==> config.mk <==
export PLATFORM = asap7
export DESIGN_NAME = mem_access_unit
export DESIGN_NICKNAME = d
export VERILOG_FILES = /design/src/rtl/mem_access_unit.sv
export SDC_FILE = /design/constraint.sdc
export NUM_CORES = 1
export LEC_CHECK = 0
export ABC_AREA = 1
export BUFFER_PORTS_ARGS = -buffer_cell BUFx2_ASAP7_75t_R
export CORE_MARGIN = 1.5
export CORE_UTILIZATION = 57
export CORNER = TC
export CTS_CLUSTER_SIZE = 12
export DETAILED_ROUTE_END_ITERATION = 8
export PLACE_DENSITY = 0.88
export SLEW_MARGIN = 30
export SYNTH_ARGS = -nofsm -noshare
export SYNTH_HDL_FRONTEND = slang
export SYNTH_SLANG_ARGS = --single-unit
==> constraint.sdc <==
# times in ps, capacitances in fF
create_clock -name clk -period 726 [get_ports clk]
set_input_delay 145.2 -clock clk [delete_from_list [all_inputs] [get_ports clk]]
set_output_delay 145.2 -clock clk [all_outputs]
set_load 2 [all_outputs]
==> src/rtl/mem_access_unit.sv <==
// Load/store sequencer between the execute stage and the data RAM: one
// registered RAM access per request, with alignment trapping and load extension.
module mem_access_unit #(
    parameter int ADDR_W = 32
) (
    input  logic              clk,
    input  logic              rst_n,
    input  logic              start,
    input  logic              mem_read,
    input  logic              mem_write,
    input  logic [1:0]        size,
    input  logic              unsigned_ld,
    input  logic [ADDR_W-1:0] addr,
    input  logic [31:0]       store_data,
    output logic [ADDR_W-1:0] ram_address,
    output logic [31:0]       ram_write_data,
    output logic [3:0]        ram_byte_enable,
    output logic              ram_write_enable,
    input  logic [31:0]       ram_dout,
    output logic [31:0]       load_data,
    output logic              busy,
    output logic              done,
    output logic              fault
);

    typedef enum logic [1:0] {
        ST_IDLE   = 2'd0,
        ST_ACCESS = 2'd1,
        ST_DONE   = 2'd2
    } state_t;

    state_t      state_r;
    state_t      state_next_s;
    logic        accept_s;
    logic        req_fault_s;
    logic        lane_active_s;
    logic [1:0]  addr_lo_r;
    logic [1:0]  size_r;
    logic        unsigned_r;
    logic        read_r;
    logic        fault_req_r;

    function automatic logic is_malformed(input logic rd, input logic wr,
                                          input logic [1:0] sz, input logic [1:0] lo);
        logic bad;
        case (sz)
            2'b00:   bad = 1'b0;
            2'b01:   bad = lo[0];
            2'b10:   bad = (lo != 2'b00);
            default: bad = 1'b1;
        endcase
        return bad | (rd & wr);
    endfunction

    function automatic logic [3:0] lane_mask(input logic [1:0] sz, input logic [1:0] lo);
        logic [3:0] m;
        case (sz)
            2'b00:   m = 4'b0001 << lo;
            2'b01:   m = lo[1] ? 4'b1100 : 4'b0011;
            2'b10:   m = 4'b1111;
            default: m = 4'b0000;
        endcase
        return m;
    endfunction

    function automatic logic [31:0] lane_replicate(input logic [1:0] sz, input logic [31:0] d);
        logic [31:0] r;
        case (sz)
            2'b00:   r = {4{d[7:0]}};
            2'b01:   r = {2{d[15:0]}};
            default: r = d;
        endcase
        return r;
    endfunction

    function automatic logic [31:0] extract(input logic [31:0] w, input logic [1:0] sz,
                                            input logic [1:0] lo, input logic uns);
        logic [7:0]  b;
        logic [15:0] h;
        logic [31:0] r;
        case (lo)
            2'b00:   b = w[7:0];
            2'b01:   b = w[15:8];
            2'b10:   b = w[23:16];
            default: b = w[31:24];
        endcase
        h = lo[1] ? w[31:16] : w[15:0];
        case (sz)
            2'b00:   r = uns ? {24'h000000, b} : {{24{b[7]}}, b};
            2'b01:   r = uns ? {16'h0000, h} : {{16{h[15]}}, h};
            default: r = w;
        endcase
        return r;
    endfunction

    // Next-state and request-acceptance decode
    always_comb begin
        state_next_s  = state_r;
        accept_s      = 1'b0;
        req_fault_s   = is_malformed(mem_read, mem_write, size, addr[1:0]);
        lane_active_s = (mem_read | mem_write) & ~req_fault_s;
        case (state_r)
            ST_IDLE, ST_DONE: begin
                if (start) begin
                    state_next_s = ST_ACCESS;
                    accept_s     = 1'b1;
                end else begin
                    state_next_s = ST_IDLE;
                end
            end
            ST_ACCESS: state_next_s = ST_DONE;
            default:   state_next_s = ST_IDLE;
        endcase
    end

    // State register
    always_ff @(posedge clk or negedge rst_n) begin
        if (!rst_n) begin
            state_r <= ST_IDLE;
        end else begin
            state_r <= state_next_s;
        end
    end

    // Request latch, RAM drive and completion; the async clear drops write_enable at once
    always_ff @(posedge clk or negedge rst_n) begin
        if (!rst_n) begin
            addr_lo_r        <= 2'b00;
            size_r           <= 2'b00;
            unsigned_r       <= 1'b0;
            read_r           <= 1'b0;
            fault_req_r      <= 1'b0;
            ram_address      <= {ADDR_W{1'b0}};
            ram_write_data   <= 32'h0000_0000;
            ram_byte_enable  <= 4'b0000;
            ram_write_enable <= 1'b0;
            load_data        <= 32'h0000_0000;
            busy             <= 1'b0;
            done             <= 1'b0;
            fault            <= 1'b0;
        end else if (accept_s) begin
            addr_lo_r        <= addr[1:0];
            size_r           <= size;
            unsigned_r       <= unsigned_ld;
            read_r           <= mem_read;
            fault_req_r      <= req_fault_s;
            ram_address      <= addr;
            ram_write_data   <= lane_replicate(size, store_data);
            ram_byte_enable  <= lane_active_s ? lane_mask(size, addr[1:0]) : 4'b0000;
            ram_write_enable <= mem_write & ~req_fault_s;
            busy             <= 1'b1;
            done             <= 1'b0;
            fault            <= 1'b0;
        end else if (state_r == ST_ACCESS) begin
            ram_byte_enable  <= 4'b0000;
            ram_write_enable <= 1'b0;
            busy             <= 1'b0;
            done             <= 1'b1;
            fault            <= fault_req_r;
            if (read_r && !fault_req_r) begin
                load_data <= extract(ram_dout, size_r, addr_lo_r, unsigned_r);
            end
        end else begin
            ram_byte_enable  <= 4'b0000;
            ram_write_enable <= 1'b0;
            busy             <= 1'b0;
            done             <= 1'b0;
            fault            <= 1'b0;
        end
    end

endmodule

==> asap7_excerpts/config.mk <==
# Some lines of asap7/config.mk
# The design's config.mk overrides what is set with ?=.
export DONT_USE_CELLS          = *x1p*_ASAP7* *xp*_ASAP7*
export DONT_USE_CELLS          += SDF* ICG*
export MIN_ROUTING_LAYER       ?= M2
export MIN_CLK_ROUTING_LAYER   ?= M4
export MAX_ROUTING_LAYER       ?= M7
==> asap7_excerpts/tech.lef <==
# Some lines of asap7/lef/asap7_tech_1x_201209.lef
LAYER M1
  TYPE ROUTING ;
  DIRECTION VERTICAL ;
  PITCH 0.036 ;
  WIDTH 0.018 ;
END M1
LAYER M2
  TYPE ROUTING ;
  DIRECTION HORIZONTAL ;
  WIDTH 0.018 ;
  PITCH 0.045 0.036 ;
END M2
LAYER M3
  TYPE ROUTING ;
  DIRECTION VERTICAL ;
  PITCH 0.036 ;
  WIDTH 0.018 ;
END M3
LAYER M4
  TYPE ROUTING ;
  DIRECTION HORIZONTAL ;
  PITCH 0.048 ;
  WIDTH 0.024 ;
END M4
LAYER M5
  TYPE ROUTING ;
  DIRECTION VERTICAL ;
  PITCH 0.048 ;
  WIDTH 0.024 ;
END M5
LAYER M6
  TYPE ROUTING ;
  DIRECTION HORIZONTAL ;
  PITCH 0.064 ;
  WIDTH 0.032 ;
END M6
LAYER M7
  TYPE ROUTING ;
  DIRECTION VERTICAL ;
  PITCH 0.064 ;
  WIDTH 0.032 ;
  TYPE ROUTING ;
  DIRECTION VERTICAL ;
END M7
# Some lines of asap7/lef/asap7sc7p5t_28_R_1x_220121a.lef
SITE asap7sc7p5t
  CLASS CORE ;
  SIZE 0.054 BY 0.270 ;
END asap7sc7p5t
==> asap7_excerpts/setRC.tcl <==
# Some lines of asap7/setRC.tcl
# Resistance in kohm and capacitance in fF, per um of wire. Final timing uses extracted values instead.
set_layer_rc -layer M2 -resistance 4.62311E-02 -capacitance 1.84542E-01
set_layer_rc -layer M3 -resistance 3.63251E-02 -capacitance 1.53955E-01
set_layer_rc -layer M4 -resistance 2.03083E-02 -capacitance 1.89434E-01
set_layer_rc -layer M5 -resistance 1.93005E-02 -capacitance 1.71593E-01
set_layer_rc -layer M6 -resistance 1.18619E-02 -capacitance 1.76146E-01
set_layer_rc -layer M7 -resistance 1.25311E-02 -capacitance 1.47030E-01
set_wire_rc -signal -resistance 3.23151E-02 -capacitance 1.73323E-01
set_wire_rc -clock -resistance 5.13971E-02 -capacitance 1.44549E-01
==> asap7_excerpts/cells.lib <==
/* Parts of the Liberty data used for synthesis and timing (excerpt, values as in the source). It
   holds, for a selection of cell families, the type with the most total area after synthesis. Some
   cells of the worst setup path after layout are included. Delay tables are given for some arcs of
   that path, cut to the rows and columns near its slews and loads. Where several tables fit an
   arc's edges, the slowest sets its delay; tables that set no delay on this path are left out.
   Units and nominal conditions, the same in each file, are given once. Everything else is left out.
   */
/* asap7/lib/NLDM/asap7sc7p5t_AO_RVT_TT_nldm_211120.lib.gz */
library (asap7sc7p5t_AO_RVT_TT_nldm_211120) {
  delay_model : table_lookup;
  capacitive_load_unit (1,ff);
  leakage_power_unit : "1pW";
  time_unit : "1ps";
  voltage_unit : "1V";
  input_threshold_pct_fall : 50;
  input_threshold_pct_rise : 50;
  nom_temperature : 25;
  nom_voltage : 0.7;
  output_threshold_pct_fall : 50;
  output_threshold_pct_rise : 50;
  slew_lower_threshold_pct_fall : 10;
  slew_lower_threshold_pct_rise : 10;
  slew_upper_threshold_pct_fall : 90;
  slew_upper_threshold_pct_rise : 90;
  operating_conditions (PVT_0P7V_25C) {
    process : 1;
    temperature : 25;
    voltage : 0.7;
  }
  lu_table_template (delay_template_7x7_x1) {
    variable_1 : input_net_transition;
    variable_2 : total_output_net_capacitance;
  }
  cell (AO21x1_ASAP7_75t_R) {
    area : 0.08748;
    pin (Y) {
      direction : output;
      function : "(A1 * A2) + (B)";
      timing () {
        related_pin : "B";
        timing_sense : positive_unate;
        timing_type : combinational;
        when : "(!A1 * A2)";
        cell_rise (delay_template_7x7_x1) {
          index_1 ("80, 160");
          index_2 ("0.72, 1.44");
          values ( \
            "28.2606, 31.4882", \
            "35.554, 38.9825" \
          );
        }
      }
    }
    pin (A1) {
      direction : input;
      capacitance : 0.556025;
      rise_capacitance : 0.556025;
      fall_capacitance : 0.547479;
    }
    pin (A2) {
      direction : input;
      capacitance : 0.57002;
      rise_capacitance : 0.57002;
      fall_capacitance : 0.56961;
    }
    pin (B) {
      direction : input;
      capacitance : 0.570737;
      rise_capacitance : 0.56451;
      fall_capacitance : 0.570737;
    }
  }
}
/* asap7/lib/NLDM/asap7sc7p5t_INVBUF_RVT_TT_nldm_220122.lib.gz */
library (asap7sc7p5t_INVBUF_RVT_TT_nldm_211120) {
  lu_table_template (delay_template_7x7_x1) {
    variable_1 : input_net_transition;
    variable_2 : total_output_net_capacitance;
  }
  cell (BUFx3_ASAP7_75t_R) {
    area : 0.08748;
    pin (Y) {
      direction : output;
      function : "A";
      timing () {
        related_pin : "A";
        timing_sense : positive_unate;
        timing_type : combinational;
        cell_rise (delay_template_7x7_x1) {
          index_1 ("20, 40, 80, 160");
          index_2 ("23.04, 46.08");
          values ( \
            "50.1283, 80.6707", \
            "55.5787, 85.9752", \
            "62.842, 93.3083", \
            "72.6131, 103.187" \
          );
        }
      }
    }
    pin (A) {
      direction : input;
      capacitance : 0.62959;
      rise_capacitance : 0.62959;
      fall_capacitance : 0.629566;
    }
  }
  cell (INVx1_ASAP7_75t_R) {
    area : 0.04374;
    leakage_power () {
      value : 51.1588;
    }
    pin (Y) {
      direction : output;
      function : "!A";
    }
    pin (A) {
      direction : input;
      capacitance : 0.619928;
      rise_capacitance : 0.619928;
      fall_capacitance : 0.619647;
    }
  }
  cell (INVx2_ASAP7_75t_R) {
    area : 0.05832;
    pin (Y) {
      direction : output;
      function : "!A";
      timing () {
        related_pin : "A";
        timing_sense : negative_unate;
        timing_type : combinational;
        cell_rise (delay_template_7x7_x1) {
          index_1 ("80, 160");
          index_2 ("5.76, 11.52");
          values ( \
            "38.1003, 53.869", \
            "52.263, 74.0819" \
          );
        }
      }
    }
    pin (A) {
      direction : input;
      capacitance : 1.19281;
      rise_capacitance : 1.19281;
      fall_capacitance : 1.19161;
    }
  }
}
/* asap7/lib/NLDM/asap7sc7p5t_OA_RVT_TT_nldm_211120.lib.gz */
library (asap7sc7p5t_OA_RVT_TT_nldm_211120) {
  lu_table_template (delay_template_7x7_x1) {
    variable_1 : input_net_transition;
    variable_2 : total_output_net_capacitance;
  }
  cell (OA22x2_ASAP7_75t_R) {
    area : 0.1458;
    pin (Y) {
      direction : output;
      function : "(A1 * B1) + (A1 * B2) + (A2 * B1) + (A2 * B2)";
      timing () {
        related_pin : "A2";
        timing_sense : positive_unate;
        timing_type : combinational;
        when : "(!A1 * B1 * !B2)";
        cell_rise (delay_template_7x7_x1) {
          index_1 ("10, 20, 40");
          index_2 ("1.44, 2.88, 5.76");
          values ( \
            "23.1449, 26.7919, 33.1715", \
            "26.2192, 29.8664, 36.2173", \
            "31.7902, 35.4955, 41.917" \
          );
        }
      }
    }
    pin (A1) {
      direction : input;
      capacitance : 0.547235;
      rise_capacitance : 0.540577;
      fall_capacitance : 0.547235;
    }
    pin (A2) {
      direction : input;
      capacitance : 0.585863;
      rise_capacitance : 0.585863;
      fall_capacitance : 0.585277;
    }
    pin (B1) {
      direction : input;
      capacitance : 0.500152;
      rise_capacitance : 0.500072;
      fall_capacitance : 0.500152;
    }
    pin (B2) {
      direction : input;
      capacitance : 0.554659;
      rise_capacitance : 0.554659;
      fall_capacitance : 0.547861;
    }
  }
}
/* asap7/lib/NLDM/asap7sc7p5t_SEQ_RVT_TT_nldm_220123.lib */
library (asap7sc7p5t_SEQ_RVT_TT_nldm_220123) {
  cell (DFFASRHQNx1_ASAP7_75t_R) {
    area : 0.37908;
    leakage_power () {
      value : 288.555;
    }
    pin (QN) {
      direction : output;
      function : "IQN";
    }
    pin (CLK) {
      direction : input;
      capacitance : 0.462899;
      rise_capacitance : 0.462899;
      fall_capacitance : 0.461096;
    }
    pin (D) {
      direction : input;
      capacitance : 0.561679;
      rise_capacitance : 0.561679;
      fall_capacitance : 0.558755;
    }
    pin (RESETN) {
      direction : input;
      capacitance : 0.73979;
      rise_capacitance : 0.73979;
      fall_capacitance : 0.737324;
    }
    pin (SETN) {
      direction : input;
      capacitance : 1.07945;
      rise_capacitance : 1.07724;
      fall_capacitance : 1.07945;
    }
    ff (IQN,IQNN) {
      clear : "!SETN";
      clocked_on : "CLK";
      next_state : "!D";
      preset : "!RESETN";
    }
  }
}
/* asap7/lib/NLDM/asap7sc7p5t_SIMPLE_RVT_TT_nldm_211120.lib.gz */
library (asap7sc7p5t_SIMPLE_RVT_TT_nldm_211120) {
  lu_table_template (delay_template_7x7_x1) {
    variable_1 : input_net_transition;
    variable_2 : total_output_net_capacitance;
  }
  cell (AND2x2_ASAP7_75t_R) {
    area : 0.08748;
    pin (Y) {
      direction : output;
      function : "(A * B)";
      timing () {
        related_pin : "A";
        timing_sense : positive_unate;
        timing_type : combinational;
        cell_fall (delay_template_7x7_x1) {
          index_1 ("40, 80, 160, 320");
          index_2 ("23.04, 46.08");
          values ( \
            "69.2527, 106.786", \
            "79.8153, 117.313", \
            "94.7709, 132.358", \
            "115.751, 153.2" \
          );
        }
      }
    }
    pin (A) {
      direction : input;
      capacitance : 0.483326;
      rise_capacitance : 0.483326;
      fall_capacitance : 0.470103;
    }
    pin (B) {
      direction : input;
      capacitance : 0.526322;
      rise_capacitance : 0.526025;
      fall_capacitance : 0.526322;
    }
  }
  cell (NOR2x1_ASAP7_75t_R) {
    area : 0.08748;
    leakage_power () {
      value : 82.0628;
    }
    pin (Y) {
      direction : output;
      function : "(!A * !B)";
    }
    pin (A) {
      direction : input;
      capacitance : 1.00136;
      rise_capacitance : 0.963743;
      fall_capacitance : 1.00136;
    }
    pin (B) {
      direction : input;
      capacitance : 1.01718;
      rise_capacitance : 1.01718;
      fall_capacitance : 1.01471;
    }
  }
}
### After elaboration in Yosys (flattened, before gate mapping)

Cells that the tools add are included.

| operators by class | value |
|---|---|
| multiplexer cells | 21 |
| add/sub/neg operators | 0 |
| reduce and logical (&&, ||, !) cells | 9 |
| div/mod/pow operators | 0 |
| order comparisons | 0 |
| equal/unequal tests | 7 |
| shift-type cells | 1 |
| multiply operators | 0 |
| bitwise logic cells | 7 |

Operator list:

| kind | count |
|---|---|
| $pmux 32 s2 | 2 |
| $mux 32 | 2 |
| $pmux 8 s3 | 1 |
| $mux 16 | 1 |
| $mux 4 | 3 |
| $pmux 4 s3 | 1 |
| $mux 1 | 9 |
| $eq 2x1->1 const B | 4 |
| $logic_not 2->1 | 4 |
| $eq 2x2->1 const B | 3 |
| $pmux 2 s2 | 1 |
| $shl 1x2->4 const A | 1 |
| $and 1x1->1 | 3 |
| $pmux 1 s3 | 1 |
| $reduce_and 3->1 | 1 |
| $not 1->1 | 2 |
| $or 1x1->1 | 2 |
| $reduce_bool 2->1 | 1 |
| $reduce_or 2->1 | 1 |
| $logic_and 1x1->1 | 1 |
| $logic_not 1->1 | 1 |

| word-level totals | value |
|---|---|
| logic and storage cells | 59 |
| output and inout port bits | 104 |
| input bits | 104 |
| latch bits | 0 |
| memory bits (read-only) | 0 |
| bits in writable memories | 0 |
| memories kept | 0 |
| register bits after elaboration | 113 |

### Logic depth before layout (Yosys ltp)

| depth | value |
|---|---|
| depth after elaboration | 7 |
| depth in mapped cells | 8 |
| gate-level depth less buffers | 7 |

### Least setup slack after synthesis

OpenSTA, ideal clock, no wires.

| timing path | value |
|---|---|
| path kind | input-to-reg |
| start point | input start |
| end point | register fault_req_r |
| slack | 415.8 ps |
| arrival time | 282.0 ps |
| stages | 5 |
| required time | 697.8 ps |
| cell sequence | AND2x2 -> INVx1 -> BUFx2 -> BUFx2 -> AOI22x1 |

| between the ends | value |
|---|---|
| word-level cells in the longest chain between the ends | 2 |

RTL lines:

| what | RTL line | text |
|---|---|---|
| start, declared | 8 | `input logic start,` |
| $mux 1 | 104 | `if (start) begin` |
| $mux 1 | 102 | `case (state_r)` |
| end signal, assigned | 146 | `fault_req_r <= req_fault_s;` |
| end, declared | 41 | `logic fault_req_r;` |

Every way passes these cells.
A chain may end at the register's enable or synchronous reset.

### Worst setup path after layout

| timing path | value |
|---|---|
| start point | input start |
| end point | register ram_write_data[24] |

| between the ends | value |
|---|---|
| word-level cells in the longest chain between the ends | 2 |

RTL lines:

| what | RTL line | text |
|---|---|---|
| $mux 1 | 104 |  |
| $mux 1 | 102 |  |
| end signal, assigned | 148 | `ram_write_data <= lane_replicate(size, store_data);` |
| end, declared | 16 | `output logic [31:0] ram_write_data,` |

Every way passes these cells.

### Use of the excerpt's cells after synthesis

Instances and area:

| library cell | count | total area (um2) |
|---|---|---|
| DFFASRHQNx1 | 109 | 41.320 |
| NOR2x1 | 82 | 7.173 |
| INVx1 | 129 | 5.642 |
| AO21x1 | 64 | 5.599 |
| AND2x2 | 6 | 0.525 |
| OA22x2 | 3 | 0.437 |
| BUFx3 | 3 | 0.262 |
| INVx2 | 1 | 0.058 |
| other types (20) | 224 | 24.042 |
| all cells | 621 | 85.060 |

### Slew, load and delay along the final worst setup path

Loads are pin plus wire capacitance. Wire resistance can move a delay away from a plain table lookup.

| start of the path | value |
|---|---|
| path kind | input-to-reg |
| input arrival | 145.2 ps |

Arc by arc:

| library cell | timing arc | transitions | input wire delay (ps) | slew at the input (ps) | fanout | load (fF) | arc delay (ps) | output arrival (ps) |
|---|---|---|---|---|---|---|---|---|
| BUFx2 | A to Y | fall to fall | 0.1 | 0.2 | 39 | 29.04 | 57.5 | 202.7 |
| AND2x2 | A to Y | fall to fall | 3.0 | 114.4 | 29 | 28.36 | 90.6 | 296.4 |
| INVx2 | A to Y | fall to rise | 8.5 | 113.8 | 9 | 10.53 | 58.6 | 363.5 |
| BUFx3 | A to Y | rise to rise | 0.5 | 77.0 | 53 | 41.48 | 77.1 | 441.1 |
| AO21x1 | B to Y | rise to rise | 12.8 | 144.5 | 1 | 0.72 | 34.1 | 488.1 |
| OA22x2 | A2 to Y | rise to rise | 0.1 | 12.9 | 1 | 0.70 | 22.1 | 510.3 |

| at the end point | value |
|---|---|
| arrival time | 510.3 ps |
| required time | 775.8 ps |
| slack | 265.5 ps |

==> results.cfg <==
[run_status]
status = completed

[clock_network]
numCtsBuffers = 9
postCtsSetupRepairBufs = 0
tritoncts = done
cts-htree-levels = 3
ctsLongestPathBuffers = 2
post_cts_hold_buffers = 0
root_buffer_cell = BUFx4_ASAP7_75t_R
cts.sink_count = 109
clock_latency_ps = 67
cts_resized = 0
cts.clk_slew.worst_paths_ps = 30

[setup_path]
endpoint_kind = flop
cp_data_arrival_time_ps = 510
critical_path.cell_chain = BUFx2, AND2x2, INVx2, BUFx3, AO21x1, OA22x2
critical_path_class = input port to flop
cp_data_required_time_ps = 776
critPathMaxFanout = 53
timing.critical_path.slowest_stage_cell = AND2x2_ASAP7_75t_R
timing.critical_path.slowest_cell_delay_ps = 91
critical_path_source_type = input port

[layout]
insertedDiodeCount = 0
final_cell_area_sq_um = 108
finish.net_count = 1027
area_delta_synth_final_pct = 27.1
post_route_cells_drive_above_1_share_pct = 28.7

[routing]
routed-wl-m4_um = 347
wl_m3_um = 905
post_drt_wl_per_cell_um = 1.99
drt-m2-wl_um = 667
first_pass_iters = 4
total_vias_in_the_final_route = 6559
vias_per_cell = 6.46
antenna_left = 0
drc = 0
finalWirelength_mm = 2.02
detailedRoute.firstIterationViolations = 128

[synth]
netlist-cell-type-count = 28
synthDominantAreaCellType = DFFASRHQNx1_ASAP7_75t_R
ys_seq_area_share_pct = 48.6
synthTopCellsByArea = DFFASRHQNx1_ASAP7_75t_R, NOR2x1_ASAP7_75t_R, INVx1_ASAP7_75t_R
syn_inst = 621
netlist_area_sq_um = 85.1
post_synth.cell_area_avg_sq_um = 0.137
synth_seq_cells = 109
synth_largest_type_area_fraction_pct = 48.6
yosys_warning_count = 1

[sta]
worst_hold_slack_ps = 56.3
fmax_ghz = 2.17
setup_repair_after_global_routing_missed_its_margin = false
finalHoldViolCount = 0
setup-violations-final = 0
slew_headroom_pct = 32.4
final.min_clock_period_ps = 461
timing_worst_slew_pin_value_ps = 216
clock_skew_ps = 4.92
period_share_pct = 63.4
maxSlewViolCount = 0
post-route-worst-setup-slack_ps = 265
setup_tns_ps = 0

[global_routing]
global_route_wire_length_before_repair_mm = 3.12
overflow = 0
grt_pass1_vias = 6157
grt_util_all_layers_pct = 10.6
grt_max_degree = 74

[floorplan]
die_boundary_width_um = 15.2
boundaryPins = 208
die_height_um = 15.2
core_area_sq_um = 144
fp.dieArea_sq_um = 231
initial_core_util_pct = 58.9
num_rows = 44

[placed_design]
gp_routability_congestion = 0.593
placement.cell_area_sq_um = 106
quantity_of_i_o_buffers_inserted_on_ports = 207
place_worst_setup_slack_ps = 204
post-dp-hpwl_mm = 1.58

[job]
max_cap_viol_count = 0

[power_and_ir_drop]
peakVddDrop_mv = 1.42
power_leakage_nw = 68.3
pwr_density_cell_nw_per_um2 = 5220

[worst_hold_path]
hold_path.class = flop to flop
synth_stat cells:
cell type	number
INVx3_ASAP7_75t_R	1
OAI22x1_ASAP7_75t_R	4
AOI21x1_ASAP7_75t_R	47
INVx1_ASAP7_75t_R	129
AO22x1_ASAP7_75t_R	3
AO221x1_ASAP7_75t_R	5
NOR2x2_ASAP7_75t_R	1
OR2x2_ASAP7_75t_R	1
NOR2x1_ASAP7_75t_R	82
TIEHIx1_ASAP7_75t_R	1
OA21x2_ASAP7_75t_R	12
NAND2x1_ASAP7_75t_R	33
BUFx3_ASAP7_75t_R	3
NAND3x1_ASAP7_75t_R	1
AOI22x1_ASAP7_75t_R	24
BUFx2_ASAP7_75t_R	27
AO21x1_ASAP7_75t_R	64
OAI21x1_ASAP7_75t_R	9
INVx2_ASAP7_75t_R	1
INVx6_ASAP7_75t_R	1
AND3x1_ASAP7_75t_R	41
DFFASRHQNx1_ASAP7_75t_R	109
BUFx6f_ASAP7_75t_R	3
AND2x2_ASAP7_75t_R	6
OA22x2_ASAP7_75t_R	3
NAND2x2_ASAP7_75t_R	6
AOI221x1_ASAP7_75t_R	3
INVx4_ASAP7_75t_R	1
power by group:
group	internal, W	total, W	switching [W]
sequential	0.000213	0.000232	0.0000189
combinational	0.0000961	0.000232	0.000136
clock	0.0000412	0.0000998	0.0000587
metrics by stage:
stage	power (W)	utilization, %	cells
detailed placement	0.000470	73.2	998
global placement	0.000467	72.8	994
finish	0.000564	74.9	1016
global route	0.000586	74.9	1016
CTS	0.000566	74.5	1014
floorplan	0.000392	-	729
area by class of cell:
class	instances	area (sq um)
well taps	88	2.57
flip-flops and latches	109	41.3
tie cells	109	4.77
repair buffers	216	16.6
clock inverters	4	0.335
inverters	133	5.99
multi-input cells	345	35.1
fillers	760	36.2
clock buffers	12	1.50
critical path: cells and delay by family:
family	cells	cell delay [ps]
buffers and inverters	3	193
AND/OR/NAND/NOR	1	91
AO/OA/AOI/OAI	2	56
path summary, 6_finish.rpt:
kind / startpoint / slack (ps) / endpoint / cells after the start
worst max register to register: state_r[0] / 364 / ram_write_data[24] / 5
min in group asynchronous: rst_n / 69 / load_data[13] / 1
worst min register to register: ram_write_data[0] / 56 / ram_write_data[0] / 1
max in group asynchronous: rst_n / 559 / ram_address[17] / 3
worst min-delay path: ram_write_data[0] / 56 / ram_write_data[0] / 1
worst max-delay path: start / 265 / ram_write_data[24] / 6
layout by cell type, fill, tap and decap left out, drive strengths merged, types with 12 or more instances in the layout:
cell type	netlist	layout
DFFASRHQN	109	109
AOI22	24	24
INV	133	137
AO21	64	64
AOI21	47	47
BUF	33	228
AND3	41	41
TIEHI	1	109
NAND2	39	39
NOR2	83	83
OA21	12	12
layer usage:
metal	track usage (%)	vias to the layer above
M7	0	-
M6	0	0
M5	3.76	2
M4	5.32	96
M3	19.7	568
M2	23.7	3433
M1	-	2460
registers in the layout, summed over array words and instances, names as in the netlist:
signal and count:
state_r 1, ram_write_data 32, fault 1, size_r 2, ram_address 32, ram_write_enable 1
fault_req_r 1, ram_byte_enable 4, read_r 1, load_data 32, done 1, unsigned_r 1
logic make-up after synthesis:
family          Yosys count  synth area share [%]
other cells               1                0.0514
compound gates          174                  23.1
flops                   109                  48.6
simple gates            171                  18.2
buf+inv                 166                  10.2
Note: power is estimated with default switching activity, not from simulation.
